## config.mk

```make
export PLATFORM = ihp-sg13g2
export DESIGN_NAME = lcd_init_sequencer
export DESIGN_NICKNAME = d
export VERILOG_FILES = /design/src/rtl/lcd_pkg.sv /design/src/rtl/lcd_delay_timer.sv /design/src/rtl/lcd_init_sequencer.sv
export SDC_FILE = /design/constraint.sdc
export NUM_CORES = 1
export LEC_CHECK = 0
export BUFFER_PORTS_ARGS = -buffer_cell sg13g2_buf_2
export CORE_ASPECT_RATIO = 1.2
export CORE_MARGIN = 20
export CORE_UTILIZATION = 30
export CTS_CLUSTER_DIAMETER = 150
export DETAILED_ROUTE_END_ITERATION = 6
export GPL_TIMING_DRIVEN = 0
export SLEW_MARGIN = 20
export SYNTH_ARGS = -nofsm -noshare
export SYNTH_HDL_FRONTEND = slang
export SYNTH_SLANG_ARGS = --single-unit
```

## constraint.sdc

```tcl
create_clock -name clk -period 2.15 [get_ports clk]
set_clock_uncertainty 0.1 [all_clocks]
set_input_delay 0.43 -clock clk [delete_from_list [all_inputs] [get_ports clk]]
set_output_delay 0.43 -clock clk [all_outputs]
set_load 0.02 [all_outputs]
```

## src/rtl/lcd_pkg.sv

```systemverilog
// Shared types, LCD command codes and delay helpers for the HD44780 init sequencer.
package lcd_pkg;

    localparam int unsigned DLY_W = 20;

    typedef enum logic [2:0] {
        ST_PWRUP_WAIT,
        ST_ISSUE,
        ST_WAIT_DONE,
        ST_DELAY,
        ST_IDLE
    } seq_state_t;

    // What the in-flight strobe was, so DELAY knows where to go next.
    typedef enum logic [1:0] {
        OP_INIT,
        OP_CHAR,
        OP_CLEAR,
        OP_WRAP
    } seq_op_t;

    localparam logic [7:0] LCD_CMD_FUNC4   = 8'h28;
    localparam logic [7:0] LCD_CMD_ENTRY   = 8'h06;
    localparam logic [7:0] LCD_CMD_DISP_ON = 8'h0C;
    localparam logic [7:0] LCD_CMD_CLEAR   = 8'h01;
    localparam logic [7:0] LCD_CMD_LINE1   = 8'h80;
    localparam logic [7:0] LCD_CMD_LINE2   = 8'hC0;

    localparam logic [1:0] INIT_LAST = 2'd3;

    function automatic longint unsigned us_to_cycles(input longint unsigned us,
                                                     input longint unsigned period_ns);
        return (us * 64'd1000) / period_ns;
    endfunction

    function automatic logic [7:0] init_cmd(input logic [1:0] idx);
        case (idx)
            2'd0:    return LCD_CMD_FUNC4;
            2'd1:    return LCD_CMD_ENTRY;
            2'd2:    return LCD_CMD_DISP_ON;
            default: return LCD_CMD_CLEAR;
        endcase
    endfunction

endpackage

```

## src/rtl/lcd_delay_timer.sv

```systemverilog
// 20-bit load-and-count-down timer shared by every wait in the sequencer.
module lcd_delay_timer
    import lcd_pkg::*;
#(
    parameter logic [DLY_W-1:0] RST_VAL = '0
) (
    input  logic             clk,
    input  logic             rst,
    input  logic             load,
    input  logic [DLY_W-1:0] load_val,
    output logic             expired
);

    logic [DLY_W-1:0] count_q, count_d;

    always_comb begin
        count_d = count_q;
        if (load)
            count_d = load_val;
        else if (count_q != '0)
            count_d = count_q - 1'b1;
    end

    always_ff @(posedge clk or posedge rst) begin
        if (rst) count_q <= RST_VAL;
        else     count_q <= count_d;
    end

    assign expired = (count_q == '0);

endmodule

```

## src/rtl/lcd_init_sequencer.sv

```systemverilog
// HD44780 power-on / 4-bit init, then valid/ready character feed into lcd_controller.
// Define LCD_SEQ_AUTOWRAP_EN to issue line-change commands at the end of each line.
module lcd_init_sequencer
    import lcd_pkg::*;
#(
    parameter int unsigned CLK_PERIOD_NS = 20,
    parameter int unsigned POWERUP_US    = 15000,
    parameter int unsigned CMD_US        = 40,
    parameter int unsigned CLEAR_US      = 1640
) (
    input  logic       clk,
    input  logic       rst,
    input  logic       char_valid,
    input  logic [7:0] char_data,
    output logic       char_ready,
    input  logic       clear_req,
    output logic       init_done,
    output logic [4:0] cursor_pos,
    output logic       rs_out,
    output logic [7:0] data_out,
    output logic       strobe_out,
    output logic [7:0] period_clk_ns,
    input  logic       ctrl_done
);

    localparam longint unsigned PWR_CYC = us_to_cycles(POWERUP_US, CLK_PERIOD_NS);
    localparam longint unsigned CMD_CYC = us_to_cycles(CMD_US, CLK_PERIOD_NS);
    localparam longint unsigned CLR_CYC = us_to_cycles(CLEAR_US, CLK_PERIOD_NS);
    localparam longint unsigned DLY_MAX = (64'd1 << DLY_W) - 64'd1;

    // The done cycle counts as the first settle cycle, hence the -2 on reload.
    localparam logic [DLY_W-1:0] PWR_LD = DLY_W'(PWR_CYC - 64'd1);
    localparam logic [DLY_W-1:0] CMD_LD = DLY_W'(CMD_CYC - 64'd2);
    localparam logic [DLY_W-1:0] CLR_LD = DLY_W'(CLR_CYC - 64'd2);

    generate
        if (PWR_CYC < 64'd1 || PWR_CYC > DLY_MAX ||
            CMD_CYC < 64'd2 || CMD_CYC > DLY_MAX ||
            CLR_CYC < 64'd2 || CLR_CYC > DLY_MAX) begin : g_bad_delay
            $error("lcd_init_sequencer: delay parameters do not fit the 20-bit timer");
        end
    endgenerate

    seq_state_t       state_q, state_d;
    seq_op_t          op_q, op_d;
    logic [1:0]       idx_q, idx_d;
    logic             init_done_q, init_done_d;
    logic [4:0]       cursor_q, cursor_d;
    logic             rs_q, rs_d;
    logic [7:0]       data_q, data_d;
    logic             clear_pend_q, clear_pend_d;

    logic             tmr_load;
    logic [DLY_W-1:0] tmr_val;
    logic             tmr_expired;
    logic             long_wait;

    lcd_delay_timer #(
        .RST_VAL (PWR_LD)
    ) u_delay_timer (
        .clk      (clk),
        .rst      (rst),
        .load     (tmr_load),
        .load_val (tmr_val),
        .expired  (tmr_expired)
    );

    assign long_wait  = (op_q == OP_CLEAR) || (op_q == OP_INIT && idx_q == INIT_LAST);
    assign char_ready = (state_q == ST_IDLE) && init_done_q && !clear_pend_q && !clear_req;

    always_comb begin
        state_d      = state_q;
        op_d         = op_q;
        idx_d        = idx_q;
        init_done_d  = init_done_q;
        cursor_d     = cursor_q;
        rs_d         = rs_q;
        data_d       = data_q;
        clear_pend_d = clear_pend_q | clear_req;
        tmr_load     = 1'b0;
        tmr_val      = CMD_LD;

        unique case (state_q)
            ST_PWRUP_WAIT: begin
                if (tmr_expired) begin
                    state_d = ST_ISSUE;
                    op_d    = OP_INIT;
                    idx_d   = 2'd0;
                    rs_d    = 1'b0;
                    data_d  = init_cmd(2'd0);
                end
            end
            ST_ISSUE: state_d = ST_WAIT_DONE;
            ST_WAIT_DONE: begin
                // Only reachable the cycle after the strobe, so a done in the strobe cycle is ignored.
                if (ctrl_done) begin
                    tmr_load = 1'b1;
                    tmr_val  = long_wait ? CLR_LD : CMD_LD;
                    state_d  = ST_DELAY;
                end
            end
            ST_DELAY: begin
                if (tmr_expired) begin
                    state_d = ST_IDLE;
                    case (op_q)
                        OP_INIT: begin
                            if (idx_q == INIT_LAST) begin
                                init_done_d = 1'b1;
                            end else begin
                                idx_d   = idx_q + 2'd1;
                                data_d  = init_cmd(idx_q + 2'd1);
                                state_d = ST_ISSUE;
                            end
                        end
                        OP_CHAR: begin
                            cursor_d = cursor_q + 5'd1;
`ifdef LCD_SEQ_AUTOWRAP_EN
                            if (cursor_q == 5'd15 || cursor_q == 5'd31) begin
                                op_d    = OP_WRAP;
                                rs_d    = 1'b0;
                                data_d  = (cursor_q == 5'd15) ? LCD_CMD_LINE2 : LCD_CMD_LINE1;
                                state_d = ST_ISSUE;
                            end
`endif
                        end
                        OP_CLEAR: begin
                            cursor_d     = 5'd0;
                            clear_pend_d = clear_req;
                        end
                        default: ;
                    endcase
                end
            end
            ST_IDLE: begin
                // Clear wins; an offered character simply waits because char_ready is low.
                if (clear_pend_q || clear_req) begin
                    state_d = ST_ISSUE;
                    op_d    = OP_CLEAR;
                    rs_d    = 1'b0;
                    data_d  = LCD_CMD_CLEAR;
                end else if (char_valid && char_ready) begin
                    state_d = ST_ISSUE;
                    op_d    = OP_CHAR;
                    rs_d    = 1'b1;
                    data_d  = char_data;
                end
            end
            default: state_d = ST_PWRUP_WAIT;
        endcase
    end

    always_ff @(posedge clk or posedge rst) begin
        if (rst) begin
            state_q      <= ST_PWRUP_WAIT;
            op_q         <= OP_INIT;
            idx_q        <= 2'd0;
            init_done_q  <= 1'b0;
            cursor_q     <= 5'd0;
            rs_q         <= 1'b0;
            data_q       <= 8'h00;
            clear_pend_q <= 1'b0;
        end else begin
            state_q      <= state_d;
            op_q         <= op_d;
            idx_q        <= idx_d;
            init_done_q  <= init_done_d;
            cursor_q     <= cursor_d;
            rs_q         <= rs_d;
            data_q       <= data_d;
            clear_pend_q <= clear_pend_d;
        end
    end

    assign init_done     = init_done_q;
    assign cursor_pos    = cursor_q;
    assign rs_out        = rs_q;
    assign data_out      = data_q;
    assign strobe_out    = (state_q == ST_ISSUE);
    assign period_clk_ns = CLK_PERIOD_NS[7:0];

endmodule

```

# Word-level counts from Yosys, hierarchy flattened
# Cells that the tools add are included.
dict set report totals {
  ff_bits 43
  out_inout_bits 25
}
dict set report op_classes {
  add_sub_neg 3
  eq_ne 15
  muxes 39
  n_bitwise 1
  n_reduce_logical 25
}
# operator n
set ops {}
lappend ops {{$mux W17} 3}
lappend ops {{$mux W8} 6}
lappend ops {{$mux W20} 2}
lappend ops {{$pmux W8 S3} 1}
lappend ops {{$mux W3} 7}
lappend ops {{$logic_not A20 Y1} 1}
lappend ops {{$reduce_bool A20 Y1} 1}
lappend ops {{$sub A20 B1 Y20 const B} 1}
lappend ops {{$pmux W6 S3} 1}
lappend ops {{$pmux W3 S5} 1}
lappend ops {{$mux W2} 6}
lappend ops {{$ne A2 B2 Y1 const B} 5}
lappend ops {{$pmux W5 S2} 1}
lappend ops {{$mux W1} 8}
lappend ops {{$pmux W2 S2} 2}
lappend ops {{$reduce_and A4 Y1} 2}
lappend ops {{$reduce_bool A2 Y1} 4}
lappend ops {{$eq A2 B2 Y1 const B} 3}
lappend ops {{$eq A3 B2 Y1 const B} 2}
lappend ops {{$reduce_and A3 Y1} 2}
lappend ops {{$reduce_and A6 Y1} 1}
lappend ops {{$add A5 B1 Y5 const B} 1}
lappend ops {{$logic_and A1 B1 Y1} 5}
lappend ops {{$reduce_and A5 Y1} 1}
lappend ops {{12 further kinds} 16}

# Logic depth before layout (Yosys ltp)
# Gate-level depths: netlist of the first run.
dict set report logic_depth {
  depth_word 8
  ltp_mapped 8
  ltp_nobuf 5
}

# Hierarchy
# Synthesis of the first run repeated with hierarchy kept, for this count alone.
dict set report hier_totals {
  cells_unflattened 290
  hier_area_um2 4526.7
}
# mod instances cells_per_inst area_per_inst_um2 seq_area_each_um2
set modules_own_cells {}
lappend modules_own_cells {lcd_init_sequencer 1 160 2434.8 1077.8}
lappend modules_own_cells {lcd_delay_timer 1 130 2091.9 979.8}

# Least setup slack after synthesis of the first run
# OpenSTA, ideal clock, no wires.
dict set report synth_path {
  path_type {register to register}
  from {register u_delay_timer.count_q[1]}
  to {register data_q[0], in the netlist data_out[0]}
  arrival_ns 1.356
  required_ns 1.928
  path_slack_ns 0.571
  stages_incl_launch_ff 8
  synth_period_minus_slack_ns 1.579
  cell_sequence {dfrbpq_1 nand4_1 nor4_2 nand4_1 buf_4 a221oi_1 buf_4 mux2_1}
}
dict set report synth_via {
  elab_chain_len 3
  word_cells_on_any_way 4
  classes_between {eq/ne (2); reduce/logical (2)}
}
# item line_no
set synth_rtl {}
lappend synth_rtl {{from (decl)} lcd_delay_timer.sv:14} ;# logic [DLY_W-1:0] count_q, count_d;
lappend synth_rtl {{from (signal assigned)} lcd_delay_timer.sv:26} ;# else count_q <= count_d;
lappend synth_rtl {{$logic_not A20 Y1 *} lcd_delay_timer.sv:29} ;# assign expired = (count_q == '0);
lappend synth_rtl {{$ne A2 B2 Y1 (no line)} -}
lappend synth_rtl {{$reduce_and A6 Y1 (no line) *} -}
lappend synth_rtl {{to (signal assigned)} lcd_init_sequencer.sv:169} ;# data_q <= data_d;
lappend synth_rtl {{to (decl)} lcd_init_sequencer.sv:50} ;# logic [7:0] data_q, data_d;
# Every way passes the cells marked *; elsewhere a longest branch is shown, timed or not.
# A chain may end at the register's enable or synchronous reset.

# Worst setup path in the final report of the first run
dict set report layout_path {
  from {register u_delay_timer.count_q[0]}
  to {register data_q[7], in the netlist data_out[7]}
}
# The elaborated chain is that of the path after synthesis.

==> results of run 1 <==
through the flow:
| stage | utilization | hold slack [ps] | cell area [µm²] |
|---|---|---|---|
| floorplan | - | 173 | 4280 |
| global placement | 0.337 | 183 | 4540 |
| detailed placement | 0.347 | 194 | 4670 |
| CTS | 0.359 | 207 | 4840 |
| global route | 0.359 | 227 | 4840 |
| finish | 0.359 | 203 | 4840 |
per-layer routing:
| metal | track usage | routed length [µm] |
|---|---|---|
| Metal2 | 0.114 | 4270 |
| Metal3 | 0.0656 | 3370 |
| Metal4 | 0 | 124 |
| Metal5 | 0 | 0 |
power by group:
part / switching, mW / total, mW / internal, mW
clock network: 0.189 / 0.351 / 0.162
logic: 0.114 / 0.226 / 0.113
registers: 0.0654 / 1.26 / 1.20
total: 0.368 / 1.84 / 1.47
worst max-delay path, cell delays in order (launching register included):
cell and delay [ps]:
dfrbpq_1 230, nand4_1 240, nor4_2 350, nand4_1 190
buf_4 120, buf_1 150, a221oi_1 180, buf_4 170
mux2_1 170
kinds of logic after synthesis:
family | Yosys count | share of synthesized area
xor gates and xnor gates | 4 | 0.0137
and+or+nand+nor | 109 | 0.248
other | 2 | 0.00343
DFF | 42 | 0.486
buffers and inverters | 34 | 0.0566
AOI/OAI and AO/OA | 61 | 0.141
muxes | 12 | 0.0514
repair_timing:
item	CTS	global route
setup buffers	0	0
gates resized for setup	0	1
setup endpoints to repair	0	1
cell type report:
type | count | area [µm²] | area share
inverters | 12 | 65.3 | 0.0135
plain buffers | 22 | 174 | 0.0360
clock buffers | 9 | 131 | 0.0270
clock inverters | 6 | 32.7 | 0.00675
tie cells | 8 | 58.1 | 0.0120
repair buffers | 47 | 396 | 0.0818
flip-flops and latches | 42 | 2060 | 0.425
multi-input cells | 186 | 1920 | 0.398
registers in the layout, indices dropped and copies added, names as in the netlist:
register / cells
cursor_pos: 5
u_delay_timer.count_q: 20
op_q: 2
state_q: 3
data_out: 8
idx_q: 2
init_done: 1
clear_pend_q: 1
how the worst max path moves through the flow:
| stage | slack (ps) | to | startpoint |
|---|---|---|---|
| after floorplan | 570 | data_out[0]$_DFFE_PP0P_ | u_delay_timer.count_q[1]$_DFFE_PP1P_ |
| after global placement | 290 | data_out[1]$_DFFE_PP0P_ | rst |
| after detailed placement | 170 | data_out[5]$_DFFE_PP0P_ | u_delay_timer.count_q[0]$_DFFE_PP1P_ |
| after CTS | 90 | char_ready | state_q[2]$_DFFE_PP0P_ |
| after global routing | 10 | data_out[5]$_DFFE_PP0P_ | u_delay_timer.count_q[1]$_DFFE_PP1P_ |
| final | 140 | data_out[7]$_DFFE_PP0P_ | u_delay_timer.count_q[0]$_DFFE_PP1P_ |
layout by cell type, fill, tap and decap left out:
cell / instances
xor2_1: 1
or2_1: 3
inv_1: 18
and3_1: 3
nand4_1: 4
nor3_1: 8
buf_1: 37
a21oi_1: 19
tielo: 6
or3_1: 3
nor4_1: 2
buf_2: 30
dfrbpq_1: 42
nand3b_1: 8
or4_1: 3
a21o_1: 10
xnor2_1: 3
and2_1: 13
nand3_1: 11
nand2_1: 25
nor2_1: 10
buf_4: 11
mux2_1: 12
and4_1: 4
o21ai_1: 30
tiehi: 2
a221oi_1: 1
a22oi_1: 1
nand2b_1: 10
nor4_2: 2
==> flow_metrics.env, run 1 <==
export IMPL_status="finished clean"
export IMPL_layout_min_cycle_time_ps=2010
export IMPL_synth_cell_types=29
export IMPL_cp_arrival_ps=2020
export IMPL_setup_violations=0
export IMPL_first_pass_iters=4
export IMPL_finalWirelength_mm=7.77
export IMPL_min_path_cells=2
export IMPL_slew_limit_headroom=0.688
export IMPL_drc=0
export IMPL_place_port_buffers=29
export IMPL_worst_r2r_setup_slack_ps=140
export IMPL_placed_cells=317
export IMPL_synth_top_cell_area_share=0.486
export IMPL_clock_latency_ps=230
export IMPL_rr_worst_depth=8
export IMPL_synth_area_per_cell_um2=16.0
export IMPL_hold_viol=0
export IMPL_cp_end_kind="register"
export IMPL_row_count=33
export IMPL_gp_congestion=0.486
export IMPL_die_w_um=148
export IMPL_ios=38
export IMPL_diodes=0
export IMPL_ys_warnings_count=1
export IMPL_die_area_um2=25300
export IMPL_pre_cts_ws_ps=166
export IMPL_total_power_mw=1.84
export IMPL_vias=2004
export IMPL_crit_type="register to register"
export IMPL_dp_hpwl_mm=5.96
export IMPL_synth_area_leader_cell="dfrbpq_1"
export IMPL_min_delay_start="u_delay_timer.count_q[2]$_DFFE_PP1P_"
export IMPL_start_util=0.314
export IMPL_via_per_inst=6.04
export IMPL_antenna_found_initial=0
export IMPL_clock_sinks=42
export IMPL_tapCellCount=0
export IMPL_synth_seq_area_share=0.486
export IMPL_path_clk_slew_ps=50
export IMPL_cts_tree="done"
export IMPL_drt_iter0_drc=118
export IMPL_r2r_end="data_out[7]$_DFFE_PP0P_"
export IMPL_ys_ff_latch=42
export IMPL_cp_start_kind="register"
export IMPL_synthCells=264
export IMPL_power_density_nw_per_um2=381
export IMPL_setup_slack_ps=142
export IMPL_synth_most_common_cell="dfrbpq_1"
export IMPL_synthTopCellsByArea="dfrbpq_1 49%, o21ai_1 6.4%, mux2_1 5.1%"
export IMPL_ant_nets=0
export IMPL_reg2reg_from="u_delay_timer.count_q[0]$_DFFE_PP1P_"
export IMPL_cap_viol_max_count=0
export IMPL_tns_ps=0
export IMPL_synth_common_cells="42 x dfrbpq_1, 30 x o21ai_1, 25 x nand2_1"
export IMPL_fin_crit_sh=0.934
export IMPL_fin_nets=341
export IMPL_coreArea_um2=13500
export IMPL_hold_end="u_delay_timer.count_q[2]$_DFFE_PP1P_"
export IMPL_synthFlopType="dfrbpq_1"
export IMPL_ir_drop_v=0.00221
export IMPL_grt_overflow=0
export IMPL_p_leak_nw=557
export IMPL_worst_endpoint_required_ps=2170
export IMPL_worst_path_max_fanout=8
export IMPL_maxSlewViolCount=0
export IMPL_htreeDepth=3
export IMPL_die_h_um=170
export IMPL_final_layout_size_suffix_gt1_frac=0.130
export IMPL_syn_area_um2=4230
export IMPL_syn_to_final_growth_pct=14.2
export IMPL_cts_root_buffer="buf_4"
export IMPL_final_cells=332
export IMPL_worst_pin_slew_ps=782
export IMPL_fanout_violations=0
export IMPL_n_fill_cell=882
export IMPL_wire_per_inst_um=23.4
export IMPL_grt_first_pass_wirelength_mm=12.3
export IMPL_track_usage=0.0434
export IMPL_grt_pass1_vias=1983
export IMPL_rsz0062_at_grt="false"
export IMPL_hold_path_class="register to register"
export IMPL_fmax_ghz=0.498
export IMPL_cts_buffers=9
export IMPL_cts_path_max_buffers=2
export IMPL_hold_buffers=0
export IMPL_grt_max_degree=9
Note: power is estimated with default switching activity, not from simulation.
==> run 2: changes to the inputs <==
PLACE_DENSITY = 0.47   (was unset)
==> run 2 against run 1 <==
  * Final cell count rose by 0.60%
  * Setup slack better by 1.9 ps
  * Highest routed layer unchanged
  * Clock power hardly changed
  * Critical path depth fell by 1
  * Non-clock buffer count increased by 2
  * Sequential power about the same
  * Power is essentially flat
  * Sequential share of layout area down 0.14 points
  * Largest power group unchanged
  * Critical endpoint is now char_ready
==> flow_metrics.env, run 2 (synthesis gave the netlist of run 1 again) <==
export IMPL_final_layout_size_suffix_gt1_frac=0.132
export IMPL_cts_path_max_buffers=2
export IMPL_layout_commonest_cell="dfrbpq_1"
export IMPL_slew_limit_headroom=0.687
export IMPL_grt_pass1_vias=2018
export IMPL_finalWirelength_mm=8.16
export IMPL_fin_nets=343
export IMPL_diodes=0
export IMPL_hold_buffers=0
export IMPL_tapCellCount=0
export IMPL_grt_first_pass_wirelength_mm=12.7
export IMPL_ant_nets=0
export IMPL_grt_overflow=0
export IMPL_fin_crit_sh=0.933
export IMPL_status="finished clean"
export IMPL_cap_viol_max_count=0
export IMPL_min_path_cells=2
export IMPL_cts_root_buffer="buf_4"
export IMPL_maxSlewViolCount=0
export IMPL_htreeDepth=3
export IMPL_final_cell_mix="42 x dfrbpq_1, 38 x buf_1, 31 x buf_2"
export IMPL_drc=0
export IMPL_clock_sinks=42
export IMPL_worst_path_max_fanout=8
export IMPL_gp_congestion=0.474
export IMPL_start_util=0.314
export IMPL_fin_util=0.360
export IMPL_layout_min_cycle_time_ps=2010
export IMPL_place_port_buffers=29
export IMPL_min_delay_start="u_delay_timer.count_q[2]$_DFFE_PP1P_"
export IMPL_cp_arrival_ps=1480
export IMPL_row_count=33
export IMPL_die_h_um=170
export IMPL_timing_hold_ws_ps=205
export IMPL_clock_latency_ps=230
export IMPL_worst_pin_slew_ps=785
export IMPL_worst_endpoint_required_ps=1620
export IMPL_cts_buffers=9
export IMPL_cp_start_kind="register"
export IMPL_tns_ps=0
export IMPL_syn_to_final_growth_pct=14.6
export IMPL_die_w_um=148
export IMPL_pre_cts_ws_ps=123
export IMPL_coreArea_um2=13500
export IMPL_fanout_violations=0
export IMPL_p_leak_nw=553
export IMPL_wire_per_inst_um=24.4
export IMPL_die_area_um2=25300
export IMPL_track_usage=0.0453
export IMPL_setup_slack_ps=144
export IMPL_first_pass_iters=4
export IMPL_reg2reg_from="u_delay_timer.count_q[0]$_DFFE_PP1P_"
export IMPL_power_density_nw_per_um2=379
export IMPL_crit_type="register to output port"
export IMPL_rsz0062_at_grt="false"
export IMPL_worst_r2r_setup_slack_ps=200
export IMPL_antenna_found_initial=0
export IMPL_r2r_end="data_out[7]$_DFFE_PP0P_"
export IMPL_hold_end="u_delay_timer.count_q[2]$_DFFE_PP1P_"
export IMPL_grt_max_degree=9
export IMPL_largest_reg_flops=20
export IMPL_ir_drop_v=0.00225
export IMPL_vias=1971
export IMPL_hold_viol=0
export IMPL_dp_hpwl_mm=6.24
export IMPL_cts_tree="done"
export IMPL_top_register="u_delay_timer.count_q"
export IMPL_drt_iter0_drc=120
export IMPL_fmax_ghz=0.498
export IMPL_via_per_inst=5.90
export IMPL_setup_violations=0
export IMPL_rr_worst_depth=9
export IMPL_cp_end_kind="output port"
export IMPL_hold_path_class="register to register"
export IMPL_ios=38
export IMPL_path_clk_slew_ps=50
[run 2: cell types whose count changed in the layout (fill, tap and decap cells not counted), sizes merged]
cell	delta
buf	+2
[run 2: how the worst max path moves through the flow]
stage	slack [ps]	to	startpoint
after floorplan	570	data_out[0]$_DFFE_PP0P_	u_delay_timer.count_q[1]$_DFFE_PP1P_
after global placement	230	data_out[2]$_DFFE_PP0P_	rst
after detailed placement	120	data_out[1]$_DFFE_PP0P_	u_delay_timer.count_q[0]$_DFFE_PP1P_
after CTS	60	char_ready	state_q[2]$_DFFE_PP0P_
after global routing	10	char_ready	state_q[2]$_DFFE_PP0P_
final	140	char_ready	state_q[2]$_DFFE_PP0P_
[run 2: repair_timing]
item	4_1_cts	5_1_grt
hold endpoints to repair	0	0
setup endpoints to repair	0	4
setup buffers	0	3
resized for setup	0	1
[run 2: routing by layer]
layer   track usage  wire length [µm]  vias to the layer above
Metal5            0                 0                        -
Metal4            0                68                        0
Metal2        0.113              4430                      887
Metal1            -                 -                     1070
Metal3       0.0729              3660                       14
[run 2: final cells by class]
class                           count  area [µm²]
Tie cell                            8        58.1
Sequential cell                    42        2060
Fill cell                         904        8620
Inverter                           12        65.3
Multi-Input combinational cell    186        1920
Timing Repair Buffer               49         412
Clock buffer                        9         131
Buffer                             22         174
Clock inverter                      6        32.7
[run 2: report_power, final]
| part | internal, mW | switching, mW | total [mW] |
|---|---|---|---|
| registers | 1.20 | 0.0670 | 1.27 |
| clock network | 0.162 | 0.190 | 0.353 |
| logic | 0.113 | 0.109 | 0.222 |
[run 2: critical path, stage by stage (launching register included)]
cell and delay [ps]:
dfrbpq_1 180, buf_1 100, buf_1 180, inv_1 190, nor4_2 220, buf_2 170, and2_1 110, buf_2 90
[run 2: per-stage QoR]
stage               std cells  total power, mW  area (µm²)
global route              334             1.92        4850
CTS                       331             1.85        4830
finish                    334             1.84        4850
detailed placement        316             1.50        4660
global placement          299             1.49        4540
floorplan                 270             1.44        4280
==> run 3: changes to the inputs <==
PLACE_DENSITY = 0.55   (was 0.47)
clock period = 2 ns   (was 2.15 ns; I/O delays follow)
==> run 3 against run 2 <==
  * Sequential share of layout area barely moved
  * Clock power rose by 6.2%
  * Design area barely moved
  * Hold slack improved by 9.3 ps
  * Combinational power rose by 11%
  * Power rose by 7.8%
  * Via count fell by 0.10%
  * Setup slack got worse by 3.9 ps
  * Register-to-register slack got worse by 60 ps
  * First-iteration DRC count fell by 28%
  * Critical path type unchanged
  * Largest power group unchanged
  * Highest routed layer unchanged
==> flow_metrics.env, run 3 (synthesis gave the netlist of run 1 again) <==
export IMPL_status="finished clean"
export IMPL_cts_tree="done"
export IMPL_top_register="u_delay_timer.count_q"
export IMPL_path_clk_slew_ps=50
export IMPL_maxSlewViolCount=0
export IMPL_syn_to_final_growth_pct=14.7
export IMPL_start_util=0.314
export IMPL_die_w_um=148
export IMPL_worst_pin_slew_ps=770
export IMPL_grt_first_pass_wirelength_mm=12.8
export IMPL_fin_crit_sh=0.930
export IMPL_die_h_um=170
export IMPL_grt_max_degree=9
export IMPL_gp_congestion=0.481
export IMPL_ir_drop_v=0.00242
export IMPL_fanout_violations=0
export IMPL_cp_arrival_ps=1360
export IMPL_drt_iter0_drc=86
export IMPL_coreArea_um2=13500
export IMPL_fmax_ghz=0.538
export IMPL_die_area_um2=25300
export IMPL_track_usage=0.0454
export IMPL_antenna_found_initial=0
export IMPL_power_density_nw_per_um2=408
export IMPL_r2r_end="data_out[7]$_DFFE_PP0P_"
export IMPL_fin_util=0.361
export IMPL_cts_buffers=9
export IMPL_fin_nets=343
export IMPL_min_path_cells=2
export IMPL_layout_min_cycle_time_ps=1860
export IMPL_setup_violations=0
export IMPL_ff_latch_area_um2=2060
export IMPL_hold_end="u_delay_timer.count_q[2]$_DFFE_PP1P_"
export IMPL_via_per_inst=5.90
export IMPL_dp_hpwl_mm=6.19
export IMPL_multi_input_area_um2=1920
export IMPL_tns_ps=0
export IMPL_htreeDepth=3
export IMPL_cp_end_kind="output port"
export IMPL_grt_overflow=0
export IMPL_final_layout_size_suffix_gt1_frac=0.138
export IMPL_wire_per_inst_um=24.2
export IMPL_cap_viol_max_count=0
export IMPL_worst_endpoint_required_ps=1500
export IMPL_drc=0
export IMPL_rr_worst_depth=9
export IMPL_ios=38
export IMPL_n_fill_cell=890
export IMPL_place_port_buffers=29
export IMPL_first_pass_iters=4
export IMPL_cts_path_max_buffers=2
export IMPL_row_count=33
export IMPL_hold_path_class="register to register"
export IMPL_min_delay_start="u_delay_timer.count_q[2]$_DFFE_PP1P_"
export IMPL_worst_r2r_setup_slack_ps=140
export IMPL_vias=1969
export IMPL_grt_pass1_vias=2023
export IMPL_diodes=0
export IMPL_hold_viol=0
export IMPL_reg2reg_from="u_delay_timer.count_q[0]$_DFFE_PP1P_"
export IMPL_cp_start_kind="register"
export IMPL_hold_buffers=0
export IMPL_clock_latency_ps=230
export IMPL_crit_type="register to output port"
export IMPL_layout_commonest_cell="dfrbpq_1"
export IMPL_worst_path_max_fanout=8
export IMPL_tapCellCount=0
export IMPL_finalWirelength_mm=8.10
export IMPL_slew_limit_headroom=0.693
export IMPL_ant_nets=0
export IMPL_largest_reg_flops=20
export IMPL_total_power_mw=1.98
export IMPL_cts_root_buffer="buf_4"
export IMPL_p_leak_nw=555
export IMPL_clock_sinks=42
export IMPL_final_cell_mix="42 x dfrbpq_1, 37 x buf_1, 32 x buf_2"
## run 3: worst max path at each step
stage,start,to,slack [ps]
6_report,state_q[2]$_DFFE_PP0P_,char_ready,140
5_1_grt,u_delay_timer.count_q[0]$_DFFE_PP1P_,state_q[0]$_DFFE_PP0P_,-10
4_1_cts,state_q[2]$_DFFE_PP0P_,char_ready,40
3_5_place_dp,u_delay_timer.count_q[0]$_DFFE_PP1P_,data_out[6]$_DFFE_PP0P_,10
3_3_place_gp,rst,data_out[2]$_DFFE_PP0P_,140
2_1_floorplan,u_delay_timer.count_q[1]$_DFFE_PP1P_,data_out[0]$_DFFE_PP0P_,420
## run 3: power breakdown
part           total (mW)  switching (mW)  internal, mW
registers            1.36          0.0739          1.29
logic               0.246           0.122         0.124
clock network       0.375           0.200         0.174
## run 3: layout make-up
cell class,count,area share
clock inverter,6,0.00672
sequential,42,0.424
inverter,12,0.0138
multi-input combinational,186,0.396
buffer,22,0.0359
timing repair buffer,49,0.0852
tie,8,0.0120
clock buffer,9,0.0269
## run 3: critical path, cell delays in order, from the launching register on
cell	delay, ps
dfrbpq_1	180
buf_1	100
buf_2	140
inv_2	100
nor4_2	210
buf_2	190
and2_1	110
buf_2	100
## run 3: what timing repair did
item	4_1_cts	5_1_grt
resized for setup	2	1
setup buffers	1	2
setup endpoints to repair	9	16
endpoints found under the hold margin	0	0
pin swaps	1	1
## run 3: per-layer routing
| metal | part of all wire | GRT usage | routed length [µm] | vias up |
|---|---|---|---|---|
| Metal1 | - | - | - | 1083 |
| Metal2 | 0.56 | 0.123 | 4530 | 874 |
| Metal3 | 0.43 | 0.0656 | 3490 | 12 |
| Metal4 | 0.0094 | 0 | 76 | 0 |
| Metal5 | 0 | 0 | 0 | - |
## run 3: through the flow
step	hold slack (ps)	area [µm²]	setup slack, ps	std cells
finish	214	4860	140	334
global route	230	4860	-11.5	334
CTS	215	4840	38.3	332
detailed placement	202	4660	13.8	316
global placement	190	4540	143	299
floorplan	173	4280	421	270
